[config.mk]
export PLATFORM = asap7
export DESIGN_NAME = spi_master_multi
export DESIGN_NICKNAME = d
export VERILOG_FILES = /design/src/rtl/spi_master_multi.sv
export SDC_FILE = /design/constraint.sdc
export NUM_CORES = 1
export LEC_CHECK = 0
export ABC_AREA = 1
export CORE_ASPECT_RATIO = 1.5
export CORE_MARGIN = 2
export CORE_UTILIZATION = 45
export CORNER = BC
export DETAILED_ROUTE_END_ITERATION = 8
export DONT_BUFFER_PORTS = 1
export MAX_ROUTING_LAYER = M5
export PLACE_DENSITY = 0.64
export RECOVER_POWER = 25
export SETUP_SLACK_MARGIN = 2.0
export SYNTH_ARGS = -nofsm -noshare
export SYNTH_HDL_FRONTEND = slang
export SYNTH_SLANG_ARGS = --single-unit
[constraint.sdc]
# times in ps, capacitances in fF
create_clock -name clk -period 290 [get_ports clk]
set_clock_uncertainty 20 [all_clocks]
set_input_delay 58 -clock clk [delete_from_list [all_inputs] [get_ports clk]]
set_output_delay 58 -clock clk [all_outputs]
set_load 5 [all_outputs]
[src/rtl/spi_master_multi.sv]
// Multi-target SPI master with run-time CPOL/CPHA, bit order and clock prescaler.
// Define SPI_MASTER_TXBUF_EN to add a 1-entry tx holding buffer for gapless words.
module spi_master_multi #(
  parameter int NUM_TARGETS = 1,
  parameter int DATA_W      = 8,
  parameter int PRESC_W     = 8
) (
  input  logic                   clk,
  input  logic                   resetn,
  input  logic [PRESC_W-1:0]     prescaler_i,
  input  logic                   cpol_i,
  input  logic                   cpha_i,
  input  logic                   lsb_first_i,
  output logic                   spi_clk_o,
  output logic [NUM_TARGETS-1:0] spi_csn_o,
  output logic                   spi_mosi_o,
  output logic                   spi_mosi_drive_o,
  input  logic                   spi_miso_i,
  input  logic [NUM_TARGETS-1:0] target_id_i,
  input  logic                   target_en_i,
  input  logic [DATA_W-1:0]      tx_word_i,
  input  logic                   tx_en_i,
  output logic                   tx_ready_o,
  output logic [DATA_W-1:0]      rx_word_o,
  output logic                   rx_en_o,
  output logic                   rxtx_busy_o
);

  localparam logic [2:0] S_IDLE  = 3'd0;
  localparam logic [2:0] S_SETUP = 3'd1;
  localparam logic [2:0] S_READY = 3'd2;
  localparam logic [2:0] S_LEAD  = 3'd3;
  localparam logic [2:0] S_TRAIL = 3'd4;

  localparam int CNT_W = $clog2(DATA_W);

  logic [2:0]             state;
  logic [PRESC_W-1:0]     div_cnt;
  logic                   div_done;
  logic [CNT_W-1:0]       bit_cnt;
  logic                   cpol_q;
  logic                   cpha_q;
  logic                   lsb_q;
  logic [DATA_W-1:0]      tx_sh;
  logic [DATA_W-1:0]      tx_next;
  logic [DATA_W-1:0]      rx_sh;
  logic [DATA_W-1:0]      rx_sampled;
  logic                   clk_q;
  logic                   mosi_q;
  logic [NUM_TARGETS-1:0] csn_q;
  logic [DATA_W-1:0]      rx_word_q;
  logic                   rx_en_q;
  logic                   start_ready;
  logic                   chain_start;
  logic [DATA_W-1:0]      start_word;

  function automatic logic first_bit(input logic [DATA_W-1:0] w, input logic lsb);
    return lsb ? w[0] : w[DATA_W-1];
  endfunction

  assign div_done   = (div_cnt == '0);
  assign tx_next    = lsb_q ? {1'b0, tx_sh[DATA_W-1:1]} : {tx_sh[DATA_W-2:0], 1'b0};
  assign rx_sampled = lsb_q ? {spi_miso_i, rx_sh[DATA_W-1:1]} : {rx_sh[DATA_W-2:0], spi_miso_i};

`ifdef SPI_MASTER_TXBUF_EN
  logic              buf_valid;
  logic [DATA_W-1:0] buf_word;

  assign start_ready = (state == S_READY) && (buf_valid || tx_en_i);
  assign start_word  = buf_valid ? buf_word : tx_word_i;
  assign chain_start = buf_valid;
  assign tx_ready_o  = !buf_valid &&
                       ((state == S_READY) || (state == S_LEAD) || (state == S_TRAIL));
  assign rxtx_busy_o = (state == S_SETUP) || (state == S_LEAD) || (state == S_TRAIL) ||
                       ((state == S_READY) && buf_valid);
`else
  assign start_ready = (state == S_READY) && tx_en_i;
  assign start_word  = tx_word_i;
  assign chain_start = 1'b0;
  assign tx_ready_o  = (state == S_READY);
  assign rxtx_busy_o = (state == S_SETUP) || (state == S_LEAD) || (state == S_TRAIL);
`endif

  assign spi_clk_o        = clk_q;
  assign spi_csn_o        = csn_q;
  assign spi_mosi_o       = mosi_q;
  assign spi_mosi_drive_o = (state != S_IDLE);
  assign rx_word_o        = rx_word_q;
  assign rx_en_o          = rx_en_q;

  // Deselect has priority over everything, including a word in flight.
  always_ff @(posedge clk or negedge resetn) begin
    if (!resetn) begin
      state     <= S_IDLE;
      div_cnt   <= '0;
      bit_cnt   <= '0;
      cpol_q    <= 1'b0;
      cpha_q    <= 1'b0;
      lsb_q     <= 1'b0;
      tx_sh     <= '0;
      rx_sh     <= '0;
      clk_q     <= 1'b0;
      mosi_q    <= 1'b0;
      csn_q     <= '1;
      rx_word_q <= '0;
      rx_en_q   <= 1'b0;
`ifdef SPI_MASTER_TXBUF_EN
      buf_valid <= 1'b0;
      buf_word  <= '0;
`endif
    end else if (!target_en_i) begin
      state   <= S_IDLE;
      csn_q   <= '1;
      clk_q   <= cpol_i;
      rx_en_q <= 1'b0;
`ifdef SPI_MASTER_TXBUF_EN
      buf_valid <= 1'b0;
`endif
    end else begin
      rx_en_q <= 1'b0;
      csn_q   <= ~target_id_i;
`ifdef SPI_MASTER_TXBUF_EN
      if (tx_en_i && !buf_valid && ((state == S_LEAD) || (state == S_TRAIL))) begin
        buf_valid <= 1'b1;
        buf_word  <= tx_word_i;
      end
`endif
      case (state)
        S_IDLE: begin
          state   <= S_SETUP;
          div_cnt <= prescaler_i;
          clk_q   <= cpol_i;
          cpol_q  <= cpol_i;
          cpha_q  <= cpha_i;
          lsb_q   <= lsb_first_i;
        end
        S_SETUP: begin
          if (div_done) state <= S_READY;
          else          div_cnt <= div_cnt - PRESC_W'(1);
        end
        S_READY: begin
          if (start_ready) begin
            tx_sh   <= start_word;
            bit_cnt <= CNT_W'(DATA_W - 1);
            if (!cpha_q) mosi_q <= first_bit(start_word, lsb_q);
            div_cnt <= prescaler_i;
            state   <= S_LEAD;
`ifdef SPI_MASTER_TXBUF_EN
            buf_valid <= 1'b0;
`endif
          end
        end
        S_LEAD: begin
          if (div_done) begin
            clk_q   <= ~cpol_q;
            div_cnt <= prescaler_i;
            state   <= S_TRAIL;
            if (!cpha_q) begin
              rx_sh <= rx_sampled;
            end else begin
              mosi_q <= first_bit(tx_sh, lsb_q);
              tx_sh  <= tx_next;
            end
          end else begin
            div_cnt <= div_cnt - PRESC_W'(1);
          end
        end
        S_TRAIL: begin
          if (div_done) begin
            clk_q   <= cpol_q;
            div_cnt <= prescaler_i;
            if (cpha_q) begin
              rx_sh <= rx_sampled;
            end else begin
              tx_sh  <= tx_next;
              mosi_q <= first_bit(tx_next, lsb_q);
            end
            if (bit_cnt != '0) begin
              bit_cnt <= bit_cnt - CNT_W'(1);
              state   <= S_LEAD;
            end else begin
              rx_word_q <= cpha_q ? rx_sampled : rx_sh;
              rx_en_q   <= 1'b1;
              // A buffered word skips READY; its load overrides the shift above.
              if (chain_start) begin
                tx_sh   <= start_word;
                bit_cnt <= CNT_W'(DATA_W - 1);
                if (!cpha_q) mosi_q <= first_bit(start_word, lsb_q);
                state   <= S_LEAD;
`ifdef SPI_MASTER_TXBUF_EN
                buf_valid <= 1'b0;
`endif
              end else begin
                state <= S_READY;
              end
            end
          end else begin
            div_cnt <= div_cnt - PRESC_W'(1);
          end
        end
        default: state <= S_IDLE;
      endcase
    end
  end

endmodule

==> results of run 1 <==
per-layer routing:
layer,global-route usage (%),part of all wire (%),up-vias
M1,-,-,1419
M6,-,0,0
M3,12.9,55,133
M5,1.71,3.6,0
M7,-,0,-
M2,11.5,35,1980
M4,1.43,6.2,24
Yosys cell counts (2+ instances only):
| cell | instances | area share [%] |
|---|---|---|
| BUFx4f | 2 | 0.42 |
| NAND2x1 | 73 | 12 |
| NOR3x1 | 3 | 0.87 |
| NAND3x2 | 3 | 1.6 |
| AOI21x1 | 27 | 5.7 |
| BUFx6f | 7 | 1.8 |
| DFFASRHQNx1 | 45 | 31 |
| OAI21x1 | 54 | 11 |
| XNOR2x2 | 2 | 0.58 |
| OR4x1 | 2 | 0.37 |
| NOR2x2 | 9 | 2.4 |
| OA21x2 | 3 | 0.55 |
| INVx1 | 52 | 4.1 |
| NAND3x1 | 22 | 6.4 |
| BUFx3 | 2 | 0.32 |
| XOR2x2 | 2 | 0.58 |
| NAND2x2 | 10 | 2.6 |
| INVx2 | 4 | 0.42 |
| AND2x2 | 18 | 2.9 |
| AO21x1 | 25 | 4.0 |
| NOR2x1 | 45 | 7.1 |
| BUFx2 | 9 | 1.2 |
cell type report:
type	count	area [um2]	area share, %
inverters	59	2.78	4.59
tie cells	45	1.97	3.24
well taps	98	2.86	4.71
clock buffers	6	0.744	1.22
multi-input cells	303	32.9	54.2
flip-flops and latches	45	17.1	28.1
repair buffers	27	2.23	3.67
clock inverters	2	0.146	0.240
kinds of logic (layout without fill, tap and decap cells):
logic type      after synthesis  in the layout  share of synthesized area [%]
compound gates              111            111                           22.2
xor+xnor                      4              4                           1.16
buf+inv                      80             94                           9.30
flops                        45             45                           30.9
other cells                   1             45                         0.0793
simple gates                188            188                           36.3
power groups by stage:
stage	registers [uW]	logic, uW	clock network (uW)
2_1_floorplan	356	829	0
3_3_place_gp	381	857	0
3_5_place_dp	383	862	0
4_1_cts	372	885	156
5_1_grt	377	921	161
6_report	371	879	151
flip-flops by register name, indices dropped and copies added, names as in the netlist:
signal and flops:
rx_word_o 8, cpol_q 1, div_cnt 8, bit_cnt 3
spi_mosi_o 1, tx_sh 8, state 3, spi_clk_o 1
rx_en_o 1, lsb_q 1, spi_csn_o 1, rx_sh 8
cpha_q 1
worst reg2reg max path, stage by stage, from the launching register on:
cell         delay [ps]
DFFASRHQNx1          69
NAND3x1              64
NOR2x1               26
AOI21x1              45
NAND3x1              16
NAND2x1              11
worst max-delay path by stage:
stage / end / depth (start not counted) / start
CTS: rxtx_busy_o / 3 / state[1]$_DFFE_PN0P_
global route: rxtx_busy_o / 3 / state[1]$_DFFE_PN0P_
finish: rxtx_busy_o / 3 / state[1]$_DFFE_PN0P_
global placement: tx_sh[1]$_DFFE_PN0P_ / 5 / state[1]$_DFFE_PN0P_
floorplan: rxtx_busy_o / 6 / state[0]$_DFFE_PN0P_
detailed placement: div_cnt[1]$_DFFE_PN0P_ / 7 / div_cnt[0]$_DFFE_PN0P_
stage by stage:
stage          area (um2)  setup slack [ps]
5_1_grt              60.7              7.58
2_1_floorplan        57.1              41.2
3_3_place_gp         58.7              35.9
3_5_place_dp         58.7              31.7
6_report             60.7              13.4
4_1_cts              60.7              12.8
what timing repair did:
item,in CTS,in global routing
endpoints found under the hold margin,56,0
hold buffers,13,0
setup endpoints to repair,1,0
setup buffers,2,0
==> results.py, run 1 <==
metrics = {
    "finish": {
        "areaGrowthSynthToFinish_pct": 10.1,
        "drive_gt1_share_pct": 18.5,
        "nFillCells": 695,
        "final_cell_count_no_fill": 585,
        "antenna_cells": 0,
        "final_common_cell": "NAND2x1",
        "final_core_util_pct": 51.2,
        "mostFrequentLayoutCells": "NAND2x1, OAI21x1, INVx1",
        "fin_nets": 511,
    },
    "detailed_routing": {
        "drtIter0Drc": 54,
        "routed_via_density": 6.08,
        "wl_m4_um": 65,
        "wl_m2_um": 369,
        "routed_wl_mm": 1.06,
        "drc": 0,
        "vias": 3556,
        "ant_nets": 0,
        "dr.pass1.iters": 3,
        "wl_m3_um": 582,
        "post_drt_wl_per_cell_um": 1.80,
    },
    "power": {
        "p_switching_uw": 722,
        "ir_drop_v": 0.00552,
        "power.total_uw": 1400,
        "p_int_uw": 679,
        "p_leak_uw": 0.0306,
        "comb_power_share_pct": 62.7,
        "swShare_pct": 51.5,
        "clkPwrFrac_pct": 10.8,
        "p_per_area_mw_per_mm2": 23100,
        "share_seq_of_total_power_pct": 26.5,
    },
    "global_route": {
        "grt_pass1_wl_mm": 1.67,
        "first_global_vias": 3401,
        "overflow": 0,
        "grtUsageTotal_pct": 7.47,
        "grt_start_max_net_pins": 46,
    },
    "clocking": {
        "clk_latency_ps": 44,
        "clk_path_buf_depth": 2,
        "cts-resized-gates": 0,
        "clkSlewWorstSetupHoldPaths_ps": 22,
        "cts_root_buffer": "BUFx4",
        "cts_sinks": 45,
        "htreeDepth": 2,
        "cts_made_buffers": 5,
        "cts_tree": "built",
    },
    "die": {
        "ioPinCount": 40,
        "initial_core_util_pct": 46.5,
        "die_h_um": 17.6,
        "core_area_um2": 119,
        "die_w_um": 13.0,
        "dieArea_um2": 229,
        "rows": 49,
    },
    "sta": {
        "fmax_mhz": 3620,
        "hold_viol": 0,
        "rsz0062_at_grt": "false",
        "worst_pin_slew_ps": 159,
        "fin_crit_ps": 277,
        "maxSlewHeadroom_pct": 50.3,
        "setup_tns_ps": 0,
        "drv_slew": 0,
        "setup_viol": 0,
        "worst_hold_slack_ps": 5.00,
        "period_share_pct": 95.4,
    },
    "yosys": {
        "yosys_register_bits": 45,
        "async_reset_ff_share_pct": 100,
        "syn_avg_cell_area_um2": 0.129,
        "seq_area_frac_synth_pct": 30.9,
        "syn-cell-area_um2": 55.2,
        "yosys_warnings": 1,
        "ys.flop_type": "DFFASRHQNx1",
        "ys_types": 32,
        "synthCells": 429,
    },
    "hold_path": {
        "hold_start": "lsb_first_i",
        "min_to": "lsb_q$_DFFE_PN0P_",
        "holdPathStages": 2,
        "min_path_type": "input pin to flop",
    },
    "worst_setup_path": {
        "cp.buffers_inverters": 0,
        "critPathRequiredTime_ps": 212,
        "r2r_cells": 5,
        "max_stage_delay_ps": 69,
        "critPathKind": "flop to output port",
        "cp.arrival_ps": 199,
        "timing.rr.end": "tx_sh[2]$_DFFE_PN0P_",
        "crit_chain": "NAND2x2 -> NOR2x1 -> AO21x1",
        "path_delay_family": "flip-flops",
        "crit_fanout": 5,
        "cp_slowest_cell": "DFFASRHQNx1",
        "endpoint_kind": "output port",
        "worstReg2RegStart": "state[1]$_DFFE_PN0P_",
        "reg2reg_slack_ps": 26,
        "start_kind": "flop",
    },
    "placed_design": {
        "portBuffers": 0,
        "hpwlAfterDp_um": 813,
        "gp_congestion": 0.613,
        "dp.cells": 562,
    },
    "job": {
        "drv_cap": 0,
    },
    "run_status": {
        "outcome": "finished, final reports clean",
    },
}
Power figures use the tool's default switching activity.
==> run 2: changes to the inputs <==
--- a/config.mk
+++ b/config.mk
@@ -8,12 +8,12 @@
 export ABC_AREA = 1
 export CORE_ASPECT_RATIO = 1.5
 export CORE_MARGIN = 2
-export CORE_UTILIZATION = 45
+export CORE_UTILIZATION = 64
 export CORNER = BC
 export DETAILED_ROUTE_END_ITERATION = 8
 export DONT_BUFFER_PORTS = 1
 export MAX_ROUTING_LAYER = M5
-export PLACE_DENSITY = 0.64
+export PLACE_DENSITY = 0.84
 export RECOVER_POWER = 25
 export SETUP_SLACK_MARGIN = 2.0
 export SYNTH_ARGS = -nofsm -noshare
==> run 2 against run 1 <==
First-iteration DRC count decreased by 5.6%. Routed wire length decreased by 2.9%. Setup slack improved by 1.7 ps. Register-to-register slack got worse by 6 ps. Global-route usage increased by 1.8 points. Largest power group unchanged.
==> results.py, run 2 (synthesized netlist as in run 1, its figures left out) <==
metrics = {
    "sta": {
        "fin_crit_ps": 275,
        "period_share_pct": 94.8,
        "rsz0062_at_grt": "false",
        "setup_tns_ps": 0,
        "fmax_mhz": 3640,
        "hold_viol": 0,
        "worst_pin_slew_ps": 155,
        "maxSlewHeadroom_pct": 51.5,
        "setup_viol": 0,
        "drv_slew": 0,
        "setup_slack_ps": 15.1,
    },
    "hold_path": {
        "min_path_type": "input pin to flop",
        "holdPathStages": 2,
        "hold_start": "target_en_i",
        "min_to": "spi_csn_o$_DFF_PN1_",
    },
    "placed_design": {
        "hpwlAfterDp_um": 804,
        "portBuffers": 0,
        "post-place-ws_ps": 23.1,
        "gp_congestion": 0.675,
    },
    "clocking": {
        "htreeDepth": 2,
        "cts-resized-gates": 0,
        "cts_made_buffers": 5,
        "clk_path_buf_depth": 2,
        "cts_sinks": 45,
        "cts_root_buffer": "BUFx4",
        "clk_latency_ps": 43,
        "cts_tree": "built",
        "clkSlewWorstSetupHoldPaths_ps": 18,
    },
    "power": {
        "p_per_area_mw_per_mm2": 23100,
        "clkPwrFrac_pct": 9.8,
        "comb_power_share_pct": 63.1,
        "p_switching_uw": 717,
        "p_int_uw": 661,
        "p_leak_uw": 0.0299,
        "swShare_pct": 52.1,
        "ir_drop_v": 0.00524,
        "share_seq_of_total_power_pct": 27.1,
    },
    "run_status": {
        "outcome": "finished, final reports clean",
    },
    "worst_setup_path": {
        "worstReg2RegStart": "div_cnt[0]$_DFFE_PN0P_",
        "reg2reg_slack_ps": 19,
        "cp.buffers_inverters": 0,
        "cp_slowest_cell": "DFFASRHQNx1",
        "crit_chain": "NAND2x2 -> NOR2x1 -> AO21x1",
        "crit_path_start": "state[1]$_DFFE_PN0P_",
        "timing.rr.end": "div_cnt[6]$_DFFE_PN0P_",
        "start_kind": "flop",
        "r2r_cells": 7,
        "critPathKind": "flop to output port",
        "path_delay_family": "flip-flops",
        "max_stage_delay_ps": 67,
        "critPathRequiredTime_ps": 212,
        "cp.arrival_ps": 197,
        "crit_fanout": 5,
        "endpoint_kind": "output port",
    },
    "detailed_routing": {
        "drc": 0,
        "dr.pass1.iters": 4,
        "post_drt_wl_per_cell_um": 1.82,
        "routed_via_density": 6.38,
        "drtIter0Drc": 51,
        "vias": 3586,
        "ant_nets": 0,
        "routed_wl_mm": 1.02,
    },
    "die": {
        "dieArea_um2": 178,
        "core_area_um2": 83.1,
        "die_h_um": 15.4,
        "initial_core_util_pct": 66.4,
        "ioPinCount": 40,
        "rows": 41,
        "die_w_um": 11.6,
    },
    "global_route": {
        "grt_pass1_wl_mm": 1.67,
        "grtUsageTotal_pct": 9.31,
        "grt_start_max_net_pins": 46,
        "overflow": 0,
        "first_global_vias": 3538,
    },
    "finish": {
        "nFillCells": 439,
        "fin_nets": 505,
        "mostFrequentLayoutCells": "NAND2x1, OAI21x1, INVx1",
        "final_common_cell": "NAND2x1",
        "antenna_cells": 0,
        "areaGrowthSynthToFinish_pct": 7.95,
        "drive_gt1_share_pct": 17.3,
    },
    "job": {
        "drv_cap": 0,
    },
}
-- run 2: layer usage --
layer	wire (um)	part of all wire (%)	up-vias	global-route usage, %
M5	42	4.1	0	2.22
M3	586	57	174	17.3
M7	0	0	-	-
M2	319	31	1970	13.1
M1	-	-	1406	-
M6	0	0	0	-
M4	76	7.4	36	1.65
-- run 2: layout make-up --
type / count / area (um2) / share of cell area [%]
well taps: 82 / 2.39 / 4.01
flip-flops and latches: 45 / 17.1 / 28.6
repair buffers: 21 / 1.66 / 2.79
multi-input cells: 303 / 32.9 / 55.3
clock buffers: 7 / 0.758 / 1.27
inverters: 59 / 2.78 / 4.68
tie cells: 45 / 1.97 / 3.30
-- run 2: worst reg2reg max path, delay by kind of cell (launching register included) --
family / cells / stage delay, ps
and+or+nand+nor: 3 / 91
AOI/OAI and AO/OA: 3 / 70
DFF: 1 / 55
buffers and inverters: 1 / 21
-- run 2: timing repair --
item,4_1_cts,5_1_grt
endpoints found under the setup margin,0,2
hold buffers,12,0
hold endpoints to repair,56,0
setup buffers,0,1
-- run 2: power groups by stage --
stage | Sequential, uW | Clock [uW] | Combinational, uW
finish | 373 | 135 | 869
global placement | 380 | 0 | 842
CTS | 376 | 137 | 864
global route | 378 | 143 | 905
detailed placement | 382 | 0 | 853
floorplan | 356 | 0 | 829
-- run 2: how the worst max path moves through the flow --
stage	to	slack, ps	cells past startpoint
after floorplan	rxtx_busy_o	41	6
after CTS	rxtx_busy_o	4	3
after detailed placement	div_cnt[6]$_DFFE_PN0P_	23	7
after global routing	rxtx_busy_o	10	3
after global placement	div_cnt[2]$_DFFE_PN0P_	26	7
final	rxtx_busy_o	15	3
-- run 2: stage by stage --
stage          hold WS, ps  total power [uW]  util, %  instance area [um2]  std cells
6_report              3.86              1380     71.7                 59.6        562
5_1_grt               2.53              1430     71.7                 59.6        562
4_1_cts              0.241              1380     71.6                 59.5        561
3_5_place_dp          19.8              1240     69.6                 57.8        542
3_3_place_gp          19.5              1220     69.6                 57.8        542
2_1_floorplan         12.2              1190        -                 57.1        473
==> run 3: changes to the inputs <==
--- a/config.mk
+++ b/config.mk
@@ -8,14 +8,14 @@
 export ABC_AREA = 1
 export CORE_ASPECT_RATIO = 1.5
 export CORE_MARGIN = 2
-export CORE_UTILIZATION = 64
+export CORE_UTILIZATION = 65
 export CORNER = BC
 export DETAILED_ROUTE_END_ITERATION = 8
 export DONT_BUFFER_PORTS = 1
 export MAX_ROUTING_LAYER = M5
 export PLACE_DENSITY = 0.84
 export RECOVER_POWER = 25
-export SETUP_SLACK_MARGIN = 2.0
+export SETUP_SLACK_MARGIN = 30.0
 export SYNTH_ARGS = -nofsm -noshare
 export SYNTH_HDL_FRONTEND = slang
 export SYNTH_SLANG_ARGS = --single-unit
==> constraint.sdc (replaced) <==
# times in ps, capacitances in fF
create_clock -name clk -period 339 [get_ports clk]
set_clock_uncertainty 20 [all_clocks]
set_input_delay 67.8 -clock clk [delete_from_list [all_inputs] [get_ports clk]]
set_output_delay 67.8 -clock clk [all_outputs]
set_load 5 [all_outputs]
==> run 3 against run 2 <==
Sequential share of layout area is 0.31 points higher. Critical path depth is 1 lower. Routed wire length shrank 3.0%. Final cell count fell by 1.8%. Power down 14%. Sequential power decreased by 15%. Non-clock buffer count down 11. First-iteration DRC count grew to 2.6 times the previous value. Global-route usage down 0.11 points. Worst hold slack lost 1.5 ps. Design area fell by 1.1%. Flip-flop and latch count is the same.
==> results.py, run 3 (synthesized netlist as in run 1, its figures left out) <==
metrics = {
    "run_status": {
        "outcome": "finished, final reports clean",
    },
    "sta": {
        "worst_pin_slew_ps": 162,
        "maxSlewHeadroom_pct": 49.3,
        "rsz0062_at_grt": "false",
        "period_share_pct": 87.7,
        "hold_viol": 0,
        "fmax_mhz": 3370,
        "fin_crit_ps": 297,
        "setup_viol": 0,
        "drv_slew": 0,
        "setup_tns_ps": 0,
    },
    "clocking": {
        "cts_sinks": 45,
        "cts_tree": "built",
        "clk_latency_ps": 44,
        "htreeDepth": 2,
        "cts-resized-gates": 0,
        "cts_root_buffer": "BUFx4",
        "cts_made_buffers": 5,
        "clkSlewWorstSetupHoldPaths_ps": 20,
        "clk_path_buf_depth": 2,
    },
    "placed_design": {
        "gp_congestion": 0.632,
        "portBuffers": 0,
        "hpwlAfterDp_um": 780,
        "dp.cells": 538,
    },
    "finish": {
        "drive_gt1_share_pct": 15.5,
        "nFillCells": 470,
        "mostFrequentLayoutCells": "NAND2x1, OAI21x1, INVx1",
        "fin_nets": 494,
        "final_common_cell": "NAND2x1",
        "final_cell_count_no_fill": 552,
        "areaGrowthSynthToFinish_pct": 6.79,
        "antenna_cells": 0,
    },
    "detailed_routing": {
        "dr.pass1.iters": 6,
        "drc": 0,
        "routed_wl_um": 993,
        "drtIter0Drc": 131,
        "ant_nets": 0,
        "vias": 3577,
        "routed_via_density": 6.48,
        "post_drt_wl_per_cell_um": 1.80,
    },
    "worst_setup_path": {
        "crit_fanout": 8,
        "critPathKind": "flop to output port",
        "critPathRequiredTime_ps": 251,
        "cp.arrival_ps": 209,
        "endpoint_kind": "output port",
        "start_kind": "flop",
        "r2r_cells": 7,
    },
    "hold_path": {
        "min_path_type": "input pin to flop",
        "holdPathStages": 1,
    },
    "job": {
        "drv_cap": 0,
    },
    "global_route": {
        "overflow": 0,
        "grt_start_max_net_pins": 46,
        "first_global_vias": 3480,
        "grtUsageTotal_pct": 9.20,
        "grt_pass1_wl_mm": 1.63,
    },
    "power": {
        "share_seq_of_total_power_pct": 26.7,
        "ir_drop_v": 0.00457,
        "comb_power_share_pct": 62.5,
        "clkPwrFrac_pct": 10.8,
        "p_switching_uw": 616,
        "p_leak_uw": 0.0294,
        "swShare_pct": 52.0,
        "p_int_uw": 569,
        "p_per_area_mw_per_mm2": 20100,
    },
    "die": {
        "rows": 41,
        "initial_core_util_pct": 66.9,
        "dieArea_um2": 176,
        "ioPinCount": 40,
        "die_w_um": 11.5,
        "core_area_um2": 82.5,
        "die_h_um": 15.3,
    },
}
run 3: timing repair:
action / 4_1_cts / 5_1_grt
setup buffers: 0 / 3
hold buffers: 3 / 0
endpoints found under the setup margin: 0 / 1
endpoints found under the hold margin: 46 / 0
run 3: final cells by class:
class / count / area, um2 / area share (%)
multi-input cells: 303 / 32.9 / 55.9
flip-flops and latches: 45 / 17.1 / 29.0
inverters: 59 / 2.78 / 4.73
well taps: 82 / 2.39 / 4.06
tie cells: 45 / 1.97 / 3.34
repair buffers: 10 / 0.889 / 1.51
clock buffers: 6 / 0.744 / 1.26
clock inverters: 2 / 0.146 / 0.247
run 3: metal layers:
metal | part of all wire, % | GRT usage [%] | up-vias | wire length, um
M6 | 0 | - | 0 | 0
M4 | 6.9 | 1.86 | 35 | 69
M2 | 32 | 13.1 | 1979 | 314
M5 | 4.1 | 2.17 | 0 | 41
M1 | - | - | 1385 | -
M3 | 57 | 16.7 | 178 | 567
M7 | 0 | - | - | 0
run 3: power groups by stage:
stage          logic, uW  registers (uW)  clock network (uW)
2_1_floorplan        709             305                   0
3_3_place_gp         706             327                   0
3_5_place_dp         715             329                   0
4_1_cts              721             324                 130
5_1_grt              773             320                 136
6_report             740             316                 128
run 3: path summary, 6_finish.rpt:
kind / from / endpoint / slack [ps]
min in group asynchronous: resetn / div_cnt[7]$_DFFE_PN0P_ / 26
max in group asynchronous: resetn / spi_csn_o$_DFF_PN1_ / 204
worst max register to register: state[2]$_DFFE_PN0P_ / tx_sh[5]$_DFFE_PN0P_ / 59
worst min register to register: div_cnt[3]$_DFFE_PN0P_ / div_cnt[3]$_DFFE_PN0P_ / 19
worst min-delay path: cpha_i / cpha_q$_DFFE_PN0P_ / 2
worst max-delay path: state[2]$_DFFE_PN0P_ / rxtx_busy_o / 42
run 3: critical path, cell delays in order, from the launching register on:
cell and delay [ps]:
DFFASRHQNx1 80, NOR2x1 47, AO21x1 36
run 3: per-stage QoR:
| step | area [um2] | util, % | hold slack, ps | power [uW] | setup WS (ps) |
|---|---|---|---|---|---|
| 3_5_place_dp | 57.5 | 69.7 | 18.6 | 1040 | 62.6 |
| 2_1_floorplan | 57.1 | - | 17.2 | 1010 | 80.4 |
| 5_1_grt | 58.9 | 71.4 | 1.36 | 1230 | 34.2 |
| 6_report | 58.9 | 71.4 | 2.33 | 1180 | 41.8 |
| 3_3_place_gp | 57.5 | 69.7 | 18.2 | 1030 | 65.9 |
| 4_1_cts | 58.6 | 71.0 | 2.08 | 1170 | 35.5 |
